File: config.mk
export PLATFORM = ihp-sg13g2
export DESIGN_NAME = jailbreak_hs_sequencer_flat
export DESIGN_NICKNAME = d
export VERILOG_FILES = /design/src/rtl/jailbreak_hs_sequencer_if.sv /design/src/rtl/jailbreak_hs_sequencer.sv /design/src/flat_wrapper.sv
export SDC_FILE = /design/constraint.sdc
export NUM_CORES = 1
export LEC_CHECK = 0
export BUFFER_PORTS_ARGS = -buffer_cell sg13g2_buf_2
export CAP_MARGIN = 15
export CORE_MARGIN = 20
export CORE_UTILIZATION = 58
export CTS_BUF_LIST = sg13g2_buf_8
export DETAILED_ROUTE_END_ITERATION = 6
export PLACE_DENSITY_LB_ADDON = 0.2
export SKIP_LAST_GASP = 1
export SLEW_MARGIN = 15
export SYNTH_ARGS = -nofsm -noshare
export SYNTH_HDL_FRONTEND = slang
export SYNTH_SLANG_ARGS = --single-unit
File: constraint.sdc
create_clock -name jb_core_clk -period 2.2 [get_ports jb_core_clk]
set_input_delay 0.66 -clock jb_core_clk [delete_from_list [all_inputs] [get_ports jb_core_clk]]
set_output_delay 0.66 -clock jb_core_clk [all_outputs]
set_load 0.02 [all_outputs]
File: src/rtl/jailbreak_hs_sequencer_if.sv
// jailbreak_hs_sequencer_if: request/response handshake and work-RAM port of the high-score sequencer
interface jailbreak_hs_sequencer_if;
  logic        req_valid;
  logic        req_ready;
  logic [6:0]  req_address;
  logic [7:0]  req_data;
  logic        req_is_write;
  logic        cpu_busy;
  logic [11:0] hs_address;
  logic        hs_access_write;
  logic        hs_write_enable;
  logic [7:0]  hs_data_in;
  logic [7:0]  hs_data_out;
  logic        rsp_valid;
  logic [7:0]  rsp_data;
  logic        err_unmapped;
  modport master (
    output req_valid, req_address, req_data, req_is_write, cpu_busy, hs_data_out,
    input  req_ready, hs_address, hs_access_write, hs_write_enable, hs_data_in,
           rsp_valid, rsp_data, err_unmapped
  );
  modport slave (
    input  req_valid, req_address, req_data, req_is_write, cpu_busy, hs_data_out,
    output req_ready, hs_address, hs_access_write, hs_write_enable, hs_data_in,
           rsp_valid, rsp_data, err_unmapped
  );
endinterface

File: src/rtl/jailbreak_hs_sequencer.sv
// jailbreak_hs_sequencer: serialises high-score byte requests onto the Jailbreak core's shared work RAM
module jailbreak_hs_sequencer #(
  parameter int READ_LATENCY = 2,
  parameter int GUARD_CYCLES = 1
) (
  input logic                     jb_core_clk,
  input logic                     reset_n,
  jailbreak_hs_sequencer_if.slave bus
);
  typedef enum logic [2:0] {IDLE, UNMAPPED, WAIT_GRANT, ACCESS, READ_WAIT, RELEASE, GUARD} state_t;
  state_t      st, nxt;
  logic [6:0]  lat_addr;
  logic [7:0]  lat_data;
  logic        lat_wr;
  logic [2:0]  cnt;
  logic        fire, mapped_req;
  logic [11:0] ram_addr;
  state_t      after_rel;
  assign fire       = bus.req_valid && bus.req_ready;
  assign mapped_req = bus.req_address < 7'h53;
  assign ram_addr   = lat_addr < 7'h50 ? 12'h620 + 12'(lat_addr) : 12'h57E + 12'(lat_addr - 7'h50);
  assign after_rel  = GUARD_CYCLES == 0 ? IDLE : GUARD;
  assign bus.req_ready       = reset_n && st == IDLE;
  assign bus.hs_access_write = st == ACCESS || st == READ_WAIT;
  assign bus.hs_write_enable = st == ACCESS && lat_wr;
  assign bus.err_unmapped    = st == UNMAPPED;
  assign bus.rsp_valid       = (st == UNMAPPED || st == RELEASE) && !lat_wr;
  always_comb begin
    nxt = st;
    case (st)
      IDLE:              nxt = !fire ? IDLE : mapped_req ? WAIT_GRANT : UNMAPPED;
      UNMAPPED, RELEASE: nxt = after_rel;
      WAIT_GRANT:        nxt = bus.cpu_busy ? WAIT_GRANT : ACCESS;
      ACCESS:            nxt = lat_wr ? RELEASE : READ_WAIT;
      READ_WAIT:         nxt = cnt == 3'd0 ? RELEASE : READ_WAIT;
      GUARD:             nxt = cnt == 3'd0 ? IDLE : GUARD;
      default:           nxt = IDLE;
    endcase
  end
  always_ff @(posedge jb_core_clk or negedge reset_n) begin
    if (!reset_n) begin
      st             <= IDLE;
      lat_addr       <= '0;
      lat_data       <= '0;
      lat_wr         <= 1'b0;
      cnt            <= '0;
      bus.hs_address <= '0;
      bus.hs_data_in <= '0;
      bus.rsp_data   <= '0;
    end else begin
      st <= nxt;
      if (fire) begin
        lat_addr <= bus.req_address;
        lat_data <= bus.req_data;
        lat_wr   <= bus.req_is_write;
        if (!mapped_req && !bus.req_is_write) bus.rsp_data <= 8'h00;
      end
      if (st == WAIT_GRANT && nxt == ACCESS) begin
        bus.hs_address <= ram_addr;
        bus.hs_data_in <= lat_data;
      end
      cnt <= nxt == READ_WAIT && st != READ_WAIT ? 3'(READ_LATENCY - 1) :
             nxt == GUARD && st != GUARD         ? 3'(GUARD_CYCLES - 1) :
                                                   cnt - {2'b0, |cnt};
      if (st == READ_WAIT && cnt == 3'd0) bus.rsp_data <= bus.hs_data_out;
    end
  end
endmodule

File: src/flat_wrapper.sv
// flat-port wrapper written by rule: the top's interface ports become plain ports
module jailbreak_hs_sequencer_flat 
#(
  parameter int READ_LATENCY = 2,
  parameter int GUARD_CYCLES = 1
)
  (jb_core_clk, reset_n, bus_req_valid, bus_req_address, bus_req_data, bus_req_is_write, bus_cpu_busy, bus_hs_data_out, bus_req_ready, bus_hs_address, bus_hs_access_write, bus_hs_write_enable, bus_hs_data_in, bus_rsp_valid, bus_rsp_data, bus_err_unmapped);
  jailbreak_hs_sequencer_if bus_i ();
  input logic jb_core_clk;
  input logic reset_n;
  input wire logic [$bits(bus_i.req_valid)-1:0] bus_req_valid;
  input wire logic [$bits(bus_i.req_address)-1:0] bus_req_address;
  input wire logic [$bits(bus_i.req_data)-1:0] bus_req_data;
  input wire logic [$bits(bus_i.req_is_write)-1:0] bus_req_is_write;
  input wire logic [$bits(bus_i.cpu_busy)-1:0] bus_cpu_busy;
  input wire logic [$bits(bus_i.hs_data_out)-1:0] bus_hs_data_out;
  output wire logic [$bits(bus_i.req_ready)-1:0] bus_req_ready;
  output wire logic [$bits(bus_i.hs_address)-1:0] bus_hs_address;
  output wire logic [$bits(bus_i.hs_access_write)-1:0] bus_hs_access_write;
  output wire logic [$bits(bus_i.hs_write_enable)-1:0] bus_hs_write_enable;
  output wire logic [$bits(bus_i.hs_data_in)-1:0] bus_hs_data_in;
  output wire logic [$bits(bus_i.rsp_valid)-1:0] bus_rsp_valid;
  output wire logic [$bits(bus_i.rsp_data)-1:0] bus_rsp_data;
  output wire logic [$bits(bus_i.err_unmapped)-1:0] bus_err_unmapped;
  assign bus_i.req_valid = bus_req_valid;
  assign bus_i.req_address = bus_req_address;
  assign bus_i.req_data = bus_req_data;
  assign bus_i.req_is_write = bus_req_is_write;
  assign bus_i.cpu_busy = bus_cpu_busy;
  assign bus_i.hs_data_out = bus_hs_data_out;
  assign bus_req_ready = bus_i.req_ready;
  assign bus_hs_address = bus_i.hs_address;
  assign bus_hs_access_write = bus_i.hs_access_write;
  assign bus_hs_write_enable = bus_i.hs_write_enable;
  assign bus_hs_data_in = bus_i.hs_data_in;
  assign bus_rsp_valid = bus_i.rsp_valid;
  assign bus_rsp_data = bus_i.rsp_data;
  assign bus_err_unmapped = bus_i.err_unmapped;
  jailbreak_hs_sequencer #(.READ_LATENCY(READ_LATENCY), .GUARD_CYCLES(GUARD_CYCLES)) u_core (.jb_core_clk(jb_core_clk), .reset_n(reset_n), .bus(bus_i));
endmodule
After elaboration in Yosys (flattened, before gate mapping). Cells that the tools add are included.

$add $sub $neg: 4. Multiply operators: 0. Div/mod/pow operators: 0. Order comparisons: 2. Eq/ne operators: 11. Shift operators: 0. Muxes and demuxes: 13. Bitwise gates (word level): 0. Reduce and logical (&&, ||, !) cells: 21.

Operators by type and width (number): 8-bit 2-to-1 mux (3); 3-bit case mux with 6 select lines (1); 3-bit equality test, second input constant (5); 7-bit < comparator, second input constant (2); 11-bit by 12-bit adder with 12-bit output, first input constant (1); 11-bit by 7-bit adder with 12-bit output, first input constant (1); 12-bit 2-to-1 mux (1); 3-bit 2-to-1 mux (4); 3-bit by 2-bit equality test with 1-bit output, second input constant (3); 1-bit logical AND (9); 7-bit by 7-bit subtractor with 8-bit output, second input constant (1); 3-bit zero test (2); 3-bit != test, second input constant (2); 2-bit nonzero test (2); 3-bit by 1-bit equality test with 1-bit output, second input constant (1); 1-bit zero test (3); 1-bit 2-to-1 mux (3); 3-bit OR reduction (1); 3-bit by 1-bit subtractor with 3-bit output (1); 1-bit logical OR (2); 2-bit 2-to-1 mux (1); 2-bit AND reduction (1); 2-bit OR reduction (1).

Bits in registers: 50. Latch bits: 0. RAM bits: 0. Memory bits (read-only): 0. Output and inout bits: 33. Logic and storage cells: 59. Memories: 0.

Logic depth before layout (Yosys ltp). Gate-level depths: netlist (run 1).

Depth after elaboration: 9. Mapped depth: 7. Mapped depth without buffers: 4.

Worst setup path before layout (run 1). No wires, ideal clock.

Kind: input-to-output. From: input port reset_n. To: output port bus_req_ready. Arrival time: 816 ps. Required time: 1540 ps. Slack: 724 ps. Stages: 1. Cells stage by stage: and3_1.

Word-level cells in the longest chain between the ends: 1.

Ends and longest elaborated chain: start, declared (RTL line flat_wrapper.sv:10) `input logic reset_n;`; 1-bit logical AND (RTL line jailbreak_hs_sequencer.sv:23) `assign bus.req_ready = reset_n && st == IDLE;`; end, declared (RTL line flat_wrapper.sv:17) `output wire logic [$bits(bus_i.req_ready)-1:0] bus_req_ready;`.

No other way between the ends.

Final worst setup path (run 1).
From: register u_core.st[0]. To: output port bus_hs_access_write.

Word-level cells in the longest chain between the ends: 2. Elaborated cells between the ends (all ways): 3. Classes of those cells: eq/ne: 2; reduce/logical: 1.

Ends and longest elaborated chain: start, declared (RTL line jailbreak_hs_sequencer.sv:11) `state_t st, nxt;`; start signal, assigned (RTL line jailbreak_hs_sequencer.sv:51) `st <= nxt;`; 3-bit by 2-bit equality test with 1-bit output or 3-bit equality test (tied branches) (RTL line jailbreak_hs_sequencer.sv:24) `assign bus.hs_access_write = st == ACCESS || st == READ_WAIT;`; 1-bit logical OR (*) (RTL line jailbreak_hs_sequencer.sv:24); end, declared (RTL line flat_wrapper.sv:19) `output wire logic [$bits(bus_i.hs_access_write)-1:0] bus_hs_access_write;`.

Mark *: on every way between the ends. The rest lies on a longest branch, timed or not.

==> impl_metrics.prom, run 1 <==
# TYPE chip_impl_metric gauge
chip_impl_metric{name="grt_start_max_net_pins",unit=""} 9
chip_impl_metric{name="maxClockFrequency",unit="MHz"} 616
chip_impl_metric{name="floorplan.die.width",unit="microns"} 123
chip_impl_metric{name="globalRoutemetal2Util",unit=""} 0.181
chip_impl_metric{name="place_worst_setup_slack",unit="ns"} 0.565
chip_impl_metric{name="io-pin-count",unit=""} 61
chip_impl_metric{name="drt-initial-drc-count",unit=""} 68
chip_impl_metric{name="timing.slew.headroom",unit=""} 0.900
chip_impl_info{name="grt.busiest_layer",value="Metal2"} 1
chip_impl_info{name="timing.critical_path.cells",value="buf_1, nor2b_1, a21o_1, buf_2"} 1
chip_impl_metric{name="number_of_diodes_added_for_antenna_fixing",unit=""} 0
chip_impl_metric{name="grtUsagemetal3",unit=""} 0.0962
chip_impl_metric{name="clk_pin_slew_worst_paths",unit="ns"} 0.03
chip_impl_metric{name="core_area",unit="sq mm"} 0.00655
chip_impl_metric{name="wl_metal2",unit="mm"} 4.19
chip_impl_metric{name="clock-skew-final",unit="ns"} 0.00274
chip_impl_info{name="startpoint_type",value="flip-flop"} 1
chip_impl_metric{name="power.leakage",unit="uW"} 0.147
chip_impl_metric{name="dr_wl_metal4",unit="microns"} 23
chip_impl_metric{name="net_count_after_synthesis",unit=""} 206
chip_impl_metric{name="cts_htree_levels",unit=""} 3
chip_impl_info{name="timing_worst_setup_path_type",value="reg -> out"} 1
chip_impl_metric{name="drv_fanout",unit=""} 0
chip_impl_metric{name="final.fill_count",unit=""} 284
chip_impl_metric{name="total_wirelength_of_the_detailed_routed_design",unit="mm"} 7.02
chip_impl_metric{name="number_of_global_route_vias_before_repair",unit=""} 1620
chip_impl_metric{name="power.share.switching",unit=""} 0.248
chip_impl_metric{name="cts_num_sinks",unit=""} 49
chip_impl_metric{name="synth.yosys.seq_area_share",unit=""} 0.602
chip_impl_metric{name="synthDominantCellAreaShare",unit=""} 0.602
chip_impl_metric{name="report.final.setup_viol",unit=""} 0
chip_impl_metric{name="worst_ep_arrival_time",unit="ns"} 0.96
chip_impl_metric{name="syn-instance-count",unit=""} 178
chip_impl_metric{name="grtUsagemetal4",unit=""} 0
chip_impl_info{name="synth.largest_area_cell",value="sg13g2_dfrbpq_1"} 1
chip_impl_metric{name="post-route-drc-count",unit=""} 0
chip_impl_info{name="timing.critical_path.to_type",value="output pin"} 1
chip_impl_info{name="cts-root-buf",value="sg13g2_buf_8"} 1
chip_impl_metric{name="die_height",unit="microns"} 123
chip_impl_metric{name="switchingPower",unit="uW"} 867
chip_impl_metric{name="slew_viol_final",unit=""} 0
chip_impl_metric{name="power.sequential.fraction",unit=""} 0.556
chip_impl_metric{name="ant_nets",unit=""} 0
chip_impl_metric{name="setup-tns-final",unit="ns"} 0
chip_impl_metric{name="number_of_cells_upsized_or_downsized_after_cts",unit=""} 0
chip_impl_metric{name="maximum_root_to_sink_buffer_count",unit=""} 2
chip_impl_info{name="ys.flop_type",value="sg13g2_dfrbpq_1"} 1
chip_impl_metric{name="synth-seq-cells",unit=""} 49
chip_impl_metric{name="number_of_antenna_violations_at_the_first_check_in_global_routing",unit=""} 0
chip_impl_metric{name="overall_global_routing_resource_usage",unit=""} 0.0666
chip_impl_metric{name="number_of_vias_after_detailed_routing",unit=""} 1486
chip_impl_metric{name="global_route_wire_length_before_repair",unit="mm"} 11.0
chip_impl_metric{name="hpwl",unit="mm"} 5.64
chip_impl_info{name="status",value="finished clean"} 1
chip_impl_metric{name="final_hold_viol_count",unit=""} 0
chip_impl_metric{name="syn2layout_area_growth",unit="%"} 19.1
chip_impl_metric{name="power_per_cell_area",unit="mW/mm^2"} 735
chip_impl_info{name="most_common_cell_in_the_netlist",value="sg13g2_dfrbpq_1"} 1
chip_impl_metric{name="syn_area",unit="sq mm"} 0.00399
chip_impl_metric{name="avgSynthCellArea",unit="sq um"} 22.4
chip_impl_metric{name="cap_viol_max_count",unit=""} 0
chip_impl_info{name="synth_top_cells_by_count",value="sg13g2_dfrbpq_1, sg13g2_mux2_1, sg13g2_o21ai_1, sg13g2_nand2_1, sg13g2_nor2b_2"} 1
chip_impl_metric{name="worst_skew_pair.late_latency",unit="ns"} 0.17
chip_impl_info{name="rsz0062_at_grt",value="false"} 1
chip_impl_metric{name="ir_worst_vdd",unit="mV"} 3.78
chip_impl_metric{name="postCtsSetupBuffers",unit=""} 0
chip_impl_metric{name="wl_metal3",unit="mm"} 2.80
chip_impl_metric{name="taps",unit=""} 0
chip_impl_metric{name="period_minus_slack",unit="ns"} 1.62
chip_impl_metric{name="dieArea",unit="sq mm"} 0.0151
chip_impl_metric{name="detail_route.vias_per_cell",unit=""} 5.74
chip_impl_info{name="crit_path_top_delay_cell",value="sg13g2_dfrbpq_1"} 1
chip_impl_metric{name="finalWeightedCongestion",unit=""} 0.515
chip_impl_metric{name="power.combinational.fraction",unit=""} 0.292
chip_impl_info{name="cts_tree",value="built"} 1
chip_impl_metric{name="post_cts_hold_buffer_count",unit=""} 0
chip_impl_metric{name="worst_path_setup_slack_after_routing",unit="ns"} 0.577
chip_impl_metric{name="tightest_pin_transition",unit="ns"} 0.252
chip_impl_metric{name="cts_inserted_buffers",unit=""} 9
chip_impl_metric{name="initial_cell_density_of_the_core",unit=""} 0.608
chip_impl_metric{name="clock_power_share",unit=""} 0.152
chip_impl_metric{name="global_route.overflow_total",unit=""} 0
chip_impl_metric{name="cell_row_count",unit=""} 21
chip_impl_metric{name="detail_route.wl_per_cell",unit="microns"} 27.1
chip_impl_metric{name="cp_data_required_time",unit="ns"} 1.54
chip_impl_info{name="synth.top_cells.by_area",value="sg13g2_dfrbpq_1, sg13g2_mux2_1, sg13g2_o21ai_1"} 1
chip_impl_metric{name="cp_slowest_stage_delay",unit="ns"} 0.23
chip_impl_metric{name="yosysWarnings",unit=""} 1
chip_impl_metric{name="synth.distinct_cells",unit=""} 27
chip_impl_metric{name="iteration_count_of_the_initial_detailed_routing_pass",unit=""} 4
chip_impl_metric{name="drive_gt1_frac",unit=""} 0.301
chip_impl_metric{name="power.internal",unit="uW"} 2620
chip_impl_info{name="hold_class",value="reg -> reg"} 1
chip_impl_metric{name="portBuffers",unit=""} 59
chip_impl_metric{name="final_nets",unit=""} 282
chip_impl_metric{name="final.period_utilization",unit=""} 0.738
chip_impl_metric{name="crit_path_max_fanout",unit=""} 7
[state kept, by name (all words and copies together) (netlist names)]
signal,flops
u_core.bus.hs_address,11
u_core.bus.hs_data_in,8
u_core.bus.rsp_data,8
u_core.lat_data,8
u_core.lat_addr,7
u_core.cnt,3
u_core.st,3
u_core.lat_wr,1
[path summary, 6_finish.rpt]
| check | endpoint | slack (ns) | cells past startpoint | start |
|---|---|---|---|---|
| max | bus_hs_access_write | 0.58 | 4 | u_core.st[0] |
| min | u_core.bus.hs_address[10] | 0.28 | 1 | u_core.bus.hs_address[10] |
| max reg2reg | u_core.bus.rsp_data[2] | 0.96 | 5 | u_core.cnt[1] |
| min reg2reg | u_core.bus.hs_address[10] | 0.28 | 1 | u_core.bus.hs_address[10] |
| max in group asynchronous | u_core.bus.hs_address[8] | 0.75 | 4 | reset_n |
| min in group asynchronous | u_core.bus.rsp_data[5] | 0.86 | 2 | reset_n |
[power groups by stage]
stage	Clock [uW]	Combinational, uW	Sequential [uW]
final	530	1020	1940
after global routing	567	1110	1980
after global placement	0	1000	1930
after detailed placement	0	1030	1950
after floorplan	0	618	2030
after CTS	537	1030	1950
[kinds of logic after synthesis]
logic type,count (synthesis),share of synthesized area
AO/OA/AOI/OAI,23,0.0569
XOR/XNOR,4,0.0146
buffers and inverters,14,0.0401
flip-flops,49,0.602
multiplexers,36,0.164
other,1,0.00182
AND/OR/NAND/NOR,51,0.121
[critical path, delay by kind of cell, from the launching register on]
kind / cells / cell delay (ns)
compound gates: 1 / 0.13
buf+inv: 2 / 0.26
flops: 1 / 0.23
simple gates: 1 / 0.17
[metal layers]
layer | share of wire | vias up
Metal1 | - | 812
Metal5 | 0 | -
Metal2 | 0.60 | 666
Metal4 | 0.0033 | 0
Metal3 | 0.40 | 8
[placed cells by master, fill, tap and decap left out, types with 2 or more instances in the layout]
master / netlist / layout
sg13g2_nand3_1: 3 / 3
sg13g2_inv_1: 5 / 12
sg13g2_nor3_1: 6 / 6
sg13g2_nor2_1: 7 / 7
sg13g2_nor2b_2: 8 / 8
sg13g2_and4_1: 2 / 2
sg13g2_nand2b_1: 4 / 4
sg13g2_a21o_1: 4 / 4
sg13g2_a21oi_1: 4 / 4
sg13g2_dfrbpq_1: 49 / 49
sg13g2_buf_2: 2 / 59
sg13g2_buf_8: 3 / 9
sg13g2_mux2_1: 36 / 36
sg13g2_o21ai_1: 13 / 13
sg13g2_nor2b_1: 5 / 5
sg13g2_buf_1: 2 / 15
sg13g2_a22oi_1: 2 / 2
sg13g2_xnor2_1: 3 / 3
sg13g2_nand2_1: 10 / 10
sg13g2_and2_1: 2 / 2
[metrics by stage]
step / utilization / hold slack [ns] / area [sq um] / power (uW) / cells
after global placement: 0.686 / 0.273 / 4500 / 2930 / 243
after detailed placement: 0.686 / 0.278 / 4500 / 2980 / 243
final: 0.725 / 0.284 / 4750 / 3490 / 259
after CTS: 0.725 / 0.289 / 4750 / 3520 / 259
after global routing: 0.725 / 0.302 / 4750 / 3650 / 259
after floorplan: - / 0.277 / 3990 / 2650 / 178
[final cells by class]
| class | instances | area [sq um] | share of cell area |
|---|---|---|---|
| timing repair buffer | 74 | 644 | 0.136 |
| clock inverter | 7 | 38.1 | 0.00802 |
| clock buffer | 9 | 212 | 0.0447 |
| sequential | 49 | 2400 | 0.506 |
| inverter | 5 | 27.2 | 0.00573 |
| tie | 1 | 7.26 | 0.00153 |
| multi-input combinational | 114 | 1420 | 0.299 |
No activity file was read; power rests on OpenSTA's default activity.
==> run 2: changes to the inputs <==
--- a/config.mk
+++ b/config.mk
@@ -5,10 +5,11 @@
 export SDC_FILE = /design/constraint.sdc
 export NUM_CORES = 1
 export LEC_CHECK = 0
+export ABC_AREA = 1
 export BUFFER_PORTS_ARGS = -buffer_cell sg13g2_buf_2
 export CAP_MARGIN = 15
 export CORE_MARGIN = 20
-export CORE_UTILIZATION = 58
+export CORE_UTILIZATION = 54
 export CTS_BUF_LIST = sg13g2_buf_8
 export DETAILED_ROUTE_END_ITERATION = 6
 export PLACE_DENSITY_LB_ADDON = 0.2
==> constraint.sdc (replaced) <==
create_clock -name jb_core_clk -period 1.6 [get_ports jb_core_clk]
set_input_delay 0.48 -clock jb_core_clk [delete_from_list [all_inputs] [get_ports jb_core_clk]]
set_output_delay 0.48 -clock jb_core_clk [all_outputs]
set_load 0.02 [all_outputs]
==> run 2 against run 1 <==
  * Critical path type is now in -> out
  * Power increased by 26%
  * Final cell count increased by 19%
  * Clock power increased by 36%
  * Non-clock buffer count increased by 3
  * Combinational power increased by 11%
  * Largest cell class unchanged
  * Sequential power increased by 32%
  * Largest power group unchanged
==> impl_metrics.prom, run 2 <==
# TYPE chip_impl_metric gauge
chip_impl_info{name="status",value="finished clean"} 1
chip_impl_metric{name="hpwl",unit="mm"} 5.55
chip_impl_metric{name="syn-instance-count",unit=""} 224
chip_impl_metric{name="report.final.setup_viol",unit=""} 0
chip_impl_metric{name="die_height",unit="microns"} 125
chip_impl_metric{name="worstRegToRegCells",unit=""} 5
chip_impl_metric{name="synth.yosys.seq_area_share",unit=""} 0.617
chip_impl_info{name="commonest_non_fill_non_tap_cell_in_the_layout",value="sg13g2_buf_2"} 1
chip_impl_metric{name="detail_route.wl_per_cell",unit="microns"} 22.4
chip_impl_metric{name="power.leakage",unit="uW"} 0.151
chip_impl_metric{name="maxClockFrequency",unit="MHz"} 712
chip_impl_metric{name="worst_ep_arrival_time",unit="ns"} 0.92
chip_impl_metric{name="dieArea",unit="sq mm"} 0.0156
chip_impl_metric{name="crit_path_max_fanout",unit=""} 8
chip_impl_metric{name="ant_nets",unit=""} 0
chip_impl_info{name="timing.critical_path.to_type",value="output pin"} 1
chip_impl_info{name="reg2reg_to",value="u_core.lat_data[7]"} 1
chip_impl_info{name="most_common_cell_in_the_netlist",value="sg13g2_dfrbpq_1"} 1
chip_impl_metric{name="synthDominantCellAreaShare",unit=""} 0.617
chip_impl_info{name="launch_point_of_the_worst_reg_to_reg_path",value="u_core.st[0]"} 1
chip_impl_metric{name="post_cts_hold_buffer_count",unit=""} 0
chip_impl_metric{name="setup-tns-final",unit="ns"} 0
chip_impl_info{name="crit_path_top_delay_cell",value="sg13g2_buf_2"} 1
chip_impl_metric{name="finalWeightedCongestion",unit=""} 0.519
chip_impl_metric{name="path_buf_inv",unit=""} 3
chip_impl_info{name="cts_tree",value="built"} 1
chip_impl_metric{name="synth-seq-cells",unit=""} 49
chip_impl_metric{name="cp_data_required_time",unit="ns"} 1.12
chip_impl_metric{name="timing.slew.headroom",unit=""} 0.911
chip_impl_metric{name="floorplan.die.width",unit="microns"} 125
chip_impl_metric{name="global_route.overflow_total",unit=""} 0
chip_impl_metric{name="yosysWarnings",unit=""} 1
chip_impl_metric{name="initial_cell_density_of_the_core",unit=""} 0.580
chip_impl_info{name="rsz0062_at_grt",value="false"} 1
chip_impl_metric{name="global_route_wire_length_before_repair",unit="mm"} 11.0
chip_impl_info{name="synth_top_cells_by_count",value="sg13g2_dfrbpq_1, sg13g2_nand2_1, sg13g2_nor2_1, sg13g2_inv_1, sg13g2_a21oi_1"} 1
chip_impl_metric{name="syn2layout_area_growth",unit="%"} 21.5
chip_impl_metric{name="number_of_vias_after_detailed_routing",unit=""} 1642
chip_impl_metric{name="grt_start_max_net_pins",unit=""} 9
chip_impl_metric{name="total_wirelength_of_the_detailed_routed_design",unit="mm"} 6.92
chip_impl_metric{name="drive_gt1_frac",unit=""} 0.239
chip_impl_metric{name="cap_viol_max_count",unit=""} 0
chip_impl_info{name="layout.cells.most_common_list",value="sg13g2_buf_2, sg13g2_dfrbpq_1, sg13g2_nand2_1, sg13g2_inv_1, sg13g2_nor2_1"} 1
chip_impl_info{name="timing.critical_path.cells",value="buf_2, inv_1, nor2_1, and2_1, buf_2"} 1
chip_impl_metric{name="cp_slowest_stage_delay",unit="ns"} 0.11
chip_impl_metric{name="power_per_cell_area",unit="mW/mm^2"} 933
chip_impl_info{name="cp-startpoint",value="reset_n"} 1
chip_impl_metric{name="finalPower",unit="uW"} 4410
chip_impl_info{name="timing_worst_setup_path_type",value="in -> out"} 1
chip_impl_metric{name="dr_wl_metal4",unit="microns"} 82
chip_impl_info{name="worstHoldStart",value="u_core.bus.hs_address[10]"} 1
chip_impl_metric{name="drv_fanout",unit=""} 0
chip_impl_info{name="hold_class",value="reg -> reg"} 1
chip_impl_metric{name="clk_pin_slew_worst_paths",unit="ns"} 0.03
chip_impl_metric{name="cts_num_sinks",unit=""} 49
chip_impl_metric{name="postCtsSetupBuffers",unit=""} 0
chip_impl_metric{name="number_of_global_route_vias_before_repair",unit=""} 1763
chip_impl_metric{name="portBuffers",unit=""} 59
chip_impl_metric{name="cts_htree_levels",unit=""} 3
chip_impl_info{name="hold-path-endpoint",value="u_core.bus.hs_address[10]"} 1
chip_impl_info{name="timing.critical_path.mode_cell",value="sg13g2_buf_2"} 1
chip_impl_metric{name="syn_area",unit="sq mm"} 0.00389
chip_impl_metric{name="cts_inserted_buffers",unit=""} 9
chip_impl_info{name="critical_path.top_delay_family",value="buffers and inverters"} 1
chip_impl_info{name="synth.top_cells.by_area",value="sg13g2_dfrbpq_1, sg13g2_nand2_1, sg13g2_nor2_1"} 1
chip_impl_metric{name="number_of_antenna_violations_at_the_first_check_in_global_routing",unit=""} 0
chip_impl_metric{name="flip_flop_count_of_the_largest_register_after_layout",unit=""} 11
chip_impl_metric{name="number_of_diodes_added_for_antenna_fixing",unit=""} 0
chip_impl_metric{name="worstHoldPathCells",unit=""} 1
chip_impl_metric{name="overall_global_routing_resource_usage",unit=""} 0.0644
chip_impl_metric{name="postPlaceCellArea",unit="sq mm"} 0.00447
chip_impl_info{name="cts-root-buf",value="sg13g2_buf_8"} 1
chip_impl_metric{name="synth.distinct_cells",unit=""} 27
chip_impl_metric{name="taps",unit=""} 0
chip_impl_metric{name="number_of_cells_upsized_or_downsized_after_cts",unit=""} 0
chip_impl_metric{name="cell_row_count",unit=""} 21
chip_impl_metric{name="io-pin-count",unit=""} 61
chip_impl_metric{name="period_minus_slack",unit="ns"} 1.40
chip_impl_metric{name="drt-initial-drc-count",unit=""} 50
chip_impl_metric{name="detail_route.vias_per_cell",unit=""} 5.31
chip_impl_metric{name="reg2reg_setup_slack",unit="ns"} 0.54
chip_impl_metric{name="final_hold_viol_count",unit=""} 0
chip_impl_info{name="registers.top_by_ff_count",value="u_core.bus.hs_address"} 1
chip_impl_metric{name="final.period_utilization",unit=""} 0.878
chip_impl_metric{name="worst_skew_pair.late_latency",unit="ns"} 0.17
chip_impl_info{name="startpoint_type",value="input pin"} 1
chip_impl_metric{name="core_area",unit="sq mm"} 0.00671
chip_impl_metric{name="ir_worst_vdd",unit="mV"} 5.00
chip_impl_metric{name="iteration_count_of_the_initial_detailed_routing_pass",unit=""} 4
chip_impl_metric{name="post-route-drc-count",unit=""} 0
chip_impl_metric{name="maximum_root_to_sink_buffer_count",unit=""} 2
chip_impl_metric{name="clock-skew-final",unit="ns"} 0.00129
chip_impl_metric{name="tightest_pin_transition",unit="ns"} 0.223
chip_impl_metric{name="wl_metal2",unit="mm"} 3.83
chip_impl_info{name="synth.largest_area_cell",value="sg13g2_dfrbpq_1"} 1
chip_impl_metric{name="slew_viol_final",unit=""} 0
chip_impl_metric{name="wl_metal3",unit="mm"} 3.01
chip_impl_metric{name="final.fill_count",unit=""} 322
chip_impl_metric{name="final_nets",unit=""} 332
chip_impl_metric{name="avgSynthCellArea",unit="sq um"} 17.4
chip_impl_metric{name="final_cell_area",unit="sq mm"} 0.00472
chip_impl_metric{name="net_count_after_synthesis",unit=""} 252
chip_impl_info{name="ys.flop_type",value="sg13g2_dfrbpq_1"} 1
-- run 2: changes by cell type after synthesis, moves of 7 or more --
cell            before  now
sg13g2_a21oi_1       4   17
sg13g2_nor2b_2       8    1
sg13g2_nor2_1        7   25
sg13g2_mux2_1       36    5
sg13g2_nand2_1      10   39
sg13g2_nand3_1       3   15
sg13g2_inv_1         5   23
-- run 2: cells by family after synthesis --
logic type	Yosys count	share of synthesized area
xor gates and xnor gates	3	0.0112
DFF	49	0.617
buffers and inverters	33	0.0574
other	1	0.00187
and+or+nand+nor	98	0.204
muxes	5	0.0233
AOI/OAI and AO/OA	35	0.0845
-- run 2: power by group --
| part | internal (uW) | switching [uW] | total [uW] |
|---|---|---|---|
| Clock | 427 | 294 | 721 |
| Sequential | 2370 | 191 | 2560 |
| Combinational | 467 | 662 | 1130 |
-- run 2: metal layers --
layer | global-route usage | vias up | part of all wire
Metal3 | 0.102 | 14 | 0.43
Metal5 | 0 | - | 0
Metal2 | 0.163 | 706 | 0.55
Metal4 | 0 | 0 | 0.012
Metal1 | - | 922 | -
-- run 2: cell type report --
| cell class | count | area [sq um] | area share |
|---|---|---|---|
| clock buffer | 9 | 212 | 0.0449 |
| clock inverter | 7 | 38.1 | 0.00806 |
| inverter | 25 | 143 | 0.0303 |
| multi-input combinational | 141 | 1260 | 0.266 |
| sequential | 49 | 2400 | 0.508 |
| tie | 1 | 7.26 | 0.00154 |
| timing repair buffer | 77 | 666 | 0.141 |
-- run 2: worst max-delay path by stage --
stage | to | cells past startpoint
2_1_floorplan | bus_req_ready | 3
3_3_place_gp | u_core.lat_data[7] | 7
3_5_place_dp | u_core.lat_data[7] | 7
4_1_cts | bus_req_ready | 5
5_1_grt | bus_rsp_valid | 5
6_report | bus_req_ready | 5
-- run 2: through the flow --
step           worst slack, ns  std cells   util  hold slack [ns]
5_1_grt                 0.0895        309  0.705            0.302
3_5_place_dp             0.158        293  0.667            0.274
6_report                 0.196        309  0.705            0.281
2_1_floorplan            0.416        224      -            0.271
4_1_cts                  0.195        309  0.705            0.285
3_3_place_gp             0.202        293  0.667            0.273
==> run 3: changes to the inputs <==
--- a/config.mk
+++ b/config.mk
@@ -9,7 +9,7 @@
 export BUFFER_PORTS_ARGS = -buffer_cell sg13g2_buf_2
 export CAP_MARGIN = 15
 export CORE_MARGIN = 20
-export CORE_UTILIZATION = 54
+export CORE_UTILIZATION = 58
 export CTS_BUF_LIST = sg13g2_buf_8
 export DETAILED_ROUTE_END_ITERATION = 6
 export PLACE_DENSITY_LB_ADDON = 0.2
==> constraint.sdc (replaced) <==
create_clock -name jb_core_clk -period 1.71 [get_ports jb_core_clk]
set_input_delay 0.513 -clock jb_core_clk [delete_from_list [all_inputs] [get_ports jb_core_clk]]
set_output_delay 0.513 -clock jb_core_clk [all_outputs]
set_load 0.02 [all_outputs]
==> run 3 against run 2 <==
  * Non-clock buffer count is the same
  * Sequential cell count unchanged
  * Final cell count did not move
  * Cell area is essentially flat
  * Clock skew about the same
  * Wire length down 3.0%
  * Global-route usage up 0.20 points
  * Critical endpoint unchanged
  * Combinational power is 5% lower
  * Sequential share of layout area hardly changed
  * Worst hold slack improved by 0.0073 ns
  * First-iteration DRC count is 94% higher
==> impl_metrics.prom, run 3 (synthesized netlist as in run 2, its figures left out) <==
# TYPE chip_impl_metric gauge
chip_impl_info{name="status",value="finished clean"} 1
chip_impl_info{name="timing_worst_setup_path_type",value="in -> out"} 1
chip_impl_metric{name="floorplan.die.width",unit="microns"} 122
chip_impl_metric{name="global_route_wire_length_before_repair",unit="mm"} 10.8
chip_impl_metric{name="cts_htree_levels",unit=""} 3
chip_impl_metric{name="finalPower",unit="uW"} 4130
chip_impl_metric{name="overall_global_routing_resource_usage",unit=""} 0.0664
chip_impl_metric{name="cts_inserted_buffers",unit=""} 9
chip_impl_metric{name="final.fill_count",unit=""} 273
chip_impl_metric{name="total_wirelength_of_the_detailed_routed_design",unit="mm"} 6.71
chip_impl_metric{name="die_height",unit="microns"} 122
chip_impl_metric{name="cp_slowest_stage_delay",unit="ns"} 0.10
chip_impl_info{name="launch_point_of_the_worst_reg_to_reg_path",value="u_core.st[0]"} 1
chip_impl_info{name="startpoint_type",value="input pin"} 1
chip_impl_metric{name="flip_flop_count_of_the_largest_register_after_layout",unit=""} 11
chip_impl_metric{name="initial_cell_density_of_the_core",unit=""} 0.630
chip_impl_metric{name="power.leakage",unit="uW"} 0.121
chip_impl_metric{name="global_route.overflow_total",unit=""} 0
chip_impl_metric{name="clk_pin_slew_worst_paths",unit="ns"} 0.03
chip_impl_metric{name="place_worst_setup_slack",unit="ns"} 0.0963
chip_impl_metric{name="cts_num_sinks",unit=""} 49
chip_impl_metric{name="cp_data_required_time",unit="ns"} 1.20
chip_impl_metric{name="maxClockFrequency",unit="MHz"} 695
chip_impl_metric{name="drt-initial-drc-count",unit=""} 97
chip_impl_metric{name="tightest_pin_transition",unit="ns"} 0.289
chip_impl_metric{name="post-route-drc-count",unit=""} 0
chip_impl_metric{name="worstRegToRegCells",unit=""} 6
chip_impl_metric{name="postCtsSetupBuffers",unit=""} 0
chip_impl_info{name="cp-startpoint",value="reset_n"} 1
chip_impl_metric{name="report.final.setup_viol",unit=""} 0
chip_impl_info{name="commonest_non_fill_non_tap_cell_in_the_layout",value="sg13g2_buf_2"} 1
chip_impl_metric{name="ant_nets",unit=""} 0
chip_impl_metric{name="io-pin-count",unit=""} 61
chip_impl_metric{name="detail_route.vias_per_cell",unit=""} 5.22
chip_impl_info{name="timing.critical_path.mode_cell",value="sg13g2_buf_2"} 1
chip_impl_metric{name="ir_worst_vdd",unit="mV"} 9.46
chip_impl_info{name="cp-endpoint",value="bus_req_ready"} 1
chip_impl_metric{name="power_per_cell_area",unit="mW/mm^2"} 874
chip_impl_metric{name="worst_skew_pair.late_latency",unit="ns"} 0.17
chip_impl_metric{name="clock-skew-final",unit="ns"} 0.000963
chip_impl_metric{name="core_area",unit="sq mm"} 0.00617
chip_impl_metric{name="reg2reg_setup_slack",unit="ns"} 0.50
chip_impl_metric{name="dr_wl_metal4",unit="microns"} 22
chip_impl_info{name="cts-root-buf",value="sg13g2_buf_8"} 1
chip_impl_metric{name="cell_row_count",unit=""} 20
chip_impl_metric{name="maximum_root_to_sink_buffer_count",unit=""} 2
chip_impl_info{name="rsz0062_at_grt",value="false"} 1
chip_impl_metric{name="final_nets",unit=""} 332
chip_impl_metric{name="detail_route.wl_per_cell",unit="microns"} 21.7
chip_impl_metric{name="final.period_utilization",unit=""} 0.841
chip_impl_metric{name="hpwl",unit="mm"} 5.54
chip_impl_metric{name="grt_start_max_net_pins",unit=""} 9
chip_impl_metric{name="number_of_antenna_violations_at_the_first_check_in_global_routing",unit=""} 0
chip_impl_metric{name="cap_viol_max_count",unit=""} 0
chip_impl_metric{name="slew_viol_final",unit=""} 0
chip_impl_metric{name="number_of_diodes_added_for_antenna_fixing",unit=""} 0
chip_impl_metric{name="finalNonFillerCells",unit=""} 309
chip_impl_metric{name="worst_ep_arrival_time",unit="ns"} 0.93
chip_impl_metric{name="number_of_global_route_vias_before_repair",unit=""} 1710
chip_impl_metric{name="iteration_count_of_the_initial_detailed_routing_pass",unit=""} 4
chip_impl_info{name="worstHoldStart",value="u_core.bus.rsp_data[0]"} 1
chip_impl_metric{name="crit_path_max_fanout",unit=""} 7
chip_impl_metric{name="dieArea",unit="sq mm"} 0.0149
chip_impl_info{name="timing.critical_path.cells",value="buf_2, inv_1, nor2_1, and2_1, buf_2"} 1
chip_impl_metric{name="portBuffers",unit=""} 59
chip_impl_metric{name="wl_metal2",unit="mm"} 3.86
chip_impl_info{name="hold_class",value="reg -> reg"} 1
chip_impl_metric{name="postPlaceCellArea",unit="sq mm"} 0.00448
chip_impl_metric{name="wl_metal3",unit="mm"} 2.82
chip_impl_info{name="layout.cells.most_common_list",value="sg13g2_buf_2, sg13g2_dfrbpq_1, sg13g2_nand2_1, sg13g2_inv_1, sg13g2_nor2_1"} 1
chip_impl_metric{name="place_inst",unit=""} 293
chip_impl_metric{name="setup-tns-final",unit="ns"} 0
chip_impl_metric{name="worst_path_setup_slack_after_routing",unit="ns"} 0.271
chip_impl_info{name="timing.critical_path.to_type",value="output pin"} 1
chip_impl_metric{name="final_cell_area",unit="sq mm"} 0.00473
chip_impl_metric{name="number_of_vias_after_detailed_routing",unit=""} 1612
chip_impl_metric{name="post_cts_hold_buffer_count",unit=""} 0
chip_impl_metric{name="taps",unit=""} 0
chip_impl_metric{name="period_minus_slack",unit="ns"} 1.44
chip_impl_metric{name="drive_gt1_frac",unit=""} 0.243
chip_impl_metric{name="timing.slew.headroom",unit=""} 0.885
chip_impl_metric{name="drv_fanout",unit=""} 0
chip_impl_info{name="crit_path_top_delay_cell",value="sg13g2_buf_2"} 1
chip_impl_metric{name="syn2layout_area_growth",unit="%"} 21.6
chip_impl_info{name="reg2reg_to",value="u_core.bus.rsp_data[5]"} 1
chip_impl_info{name="cts_tree",value="built"} 1
chip_impl_metric{name="finalWeightedCongestion",unit=""} 0.537
chip_impl_metric{name="final_hold_viol_count",unit=""} 0
chip_impl_metric{name="number_of_cells_upsized_or_downsized_after_cts",unit=""} 0
chip_impl_info{name="registers.top_by_ff_count",value="u_core.bus.hs_address"} 1
run 3: cell type report:
| type | instances | area (sq um) | share of cell area |
|---|---|---|---|
| Inverter | 25 | 143 | 0.0303 |
| Timing Repair Buffer | 77 | 668 | 0.141 |
| Multi-Input combinational cell | 141 | 1260 | 0.266 |
| Clock buffer | 9 | 212 | 0.0449 |
| Clock inverter | 7 | 38.1 | 0.00806 |
| Tie cell | 1 | 7.26 | 0.00154 |
| Sequential cell | 49 | 2400 | 0.508 |
run 3: worst max-delay path, delay by kind of cell:
family                 cells  cell delay, ns
buffers and inverters      3            0.24
and+or+nand+nor            2            0.17
run 3: power by group:
group	internal [uW]	switching, uW	total, uW
Combinational	439	634	1070
Sequential	2220	171	2390
Clock	399	269	668
run 3: metal layers:
layer / track usage / vias to the layer above / share of wire
Metal1: - / 921 / -
Metal5: 0 / - / 0
Metal3: 0.0998 / 8 / 0.42
Metal2: 0.175 / 683 / 0.58
Metal4: 0 / 0 / 0.0033
run 3: per-stage QoR:
step | hold slack, ns | util
CTS | 0.291 | 0.766
detailed placement | 0.276 | 0.726
global placement | 0.273 | 0.726
global route | 0.306 | 0.766
finish | 0.289 | 0.766
floorplan | 0.271 | -
run 3: how the worst min path moves through the flow:
stage / to / slack (ns) / depth (start not counted)
2_1_floorplan: u_core.lat_data[0] / 0.27 / 2
5_1_grt: u_core.lat_data[6] / 0.31 / 2
6_report: u_core.bus.rsp_data[0] / 0.29 / 2
4_1_cts: u_core.bus.rsp_data[6] / 0.29 / 2
3_3_place_gp: u_core.bus.hs_address[10] / 0.27 / 1
3_5_place_dp: u_core.bus.hs_address[10] / 0.28 / 1
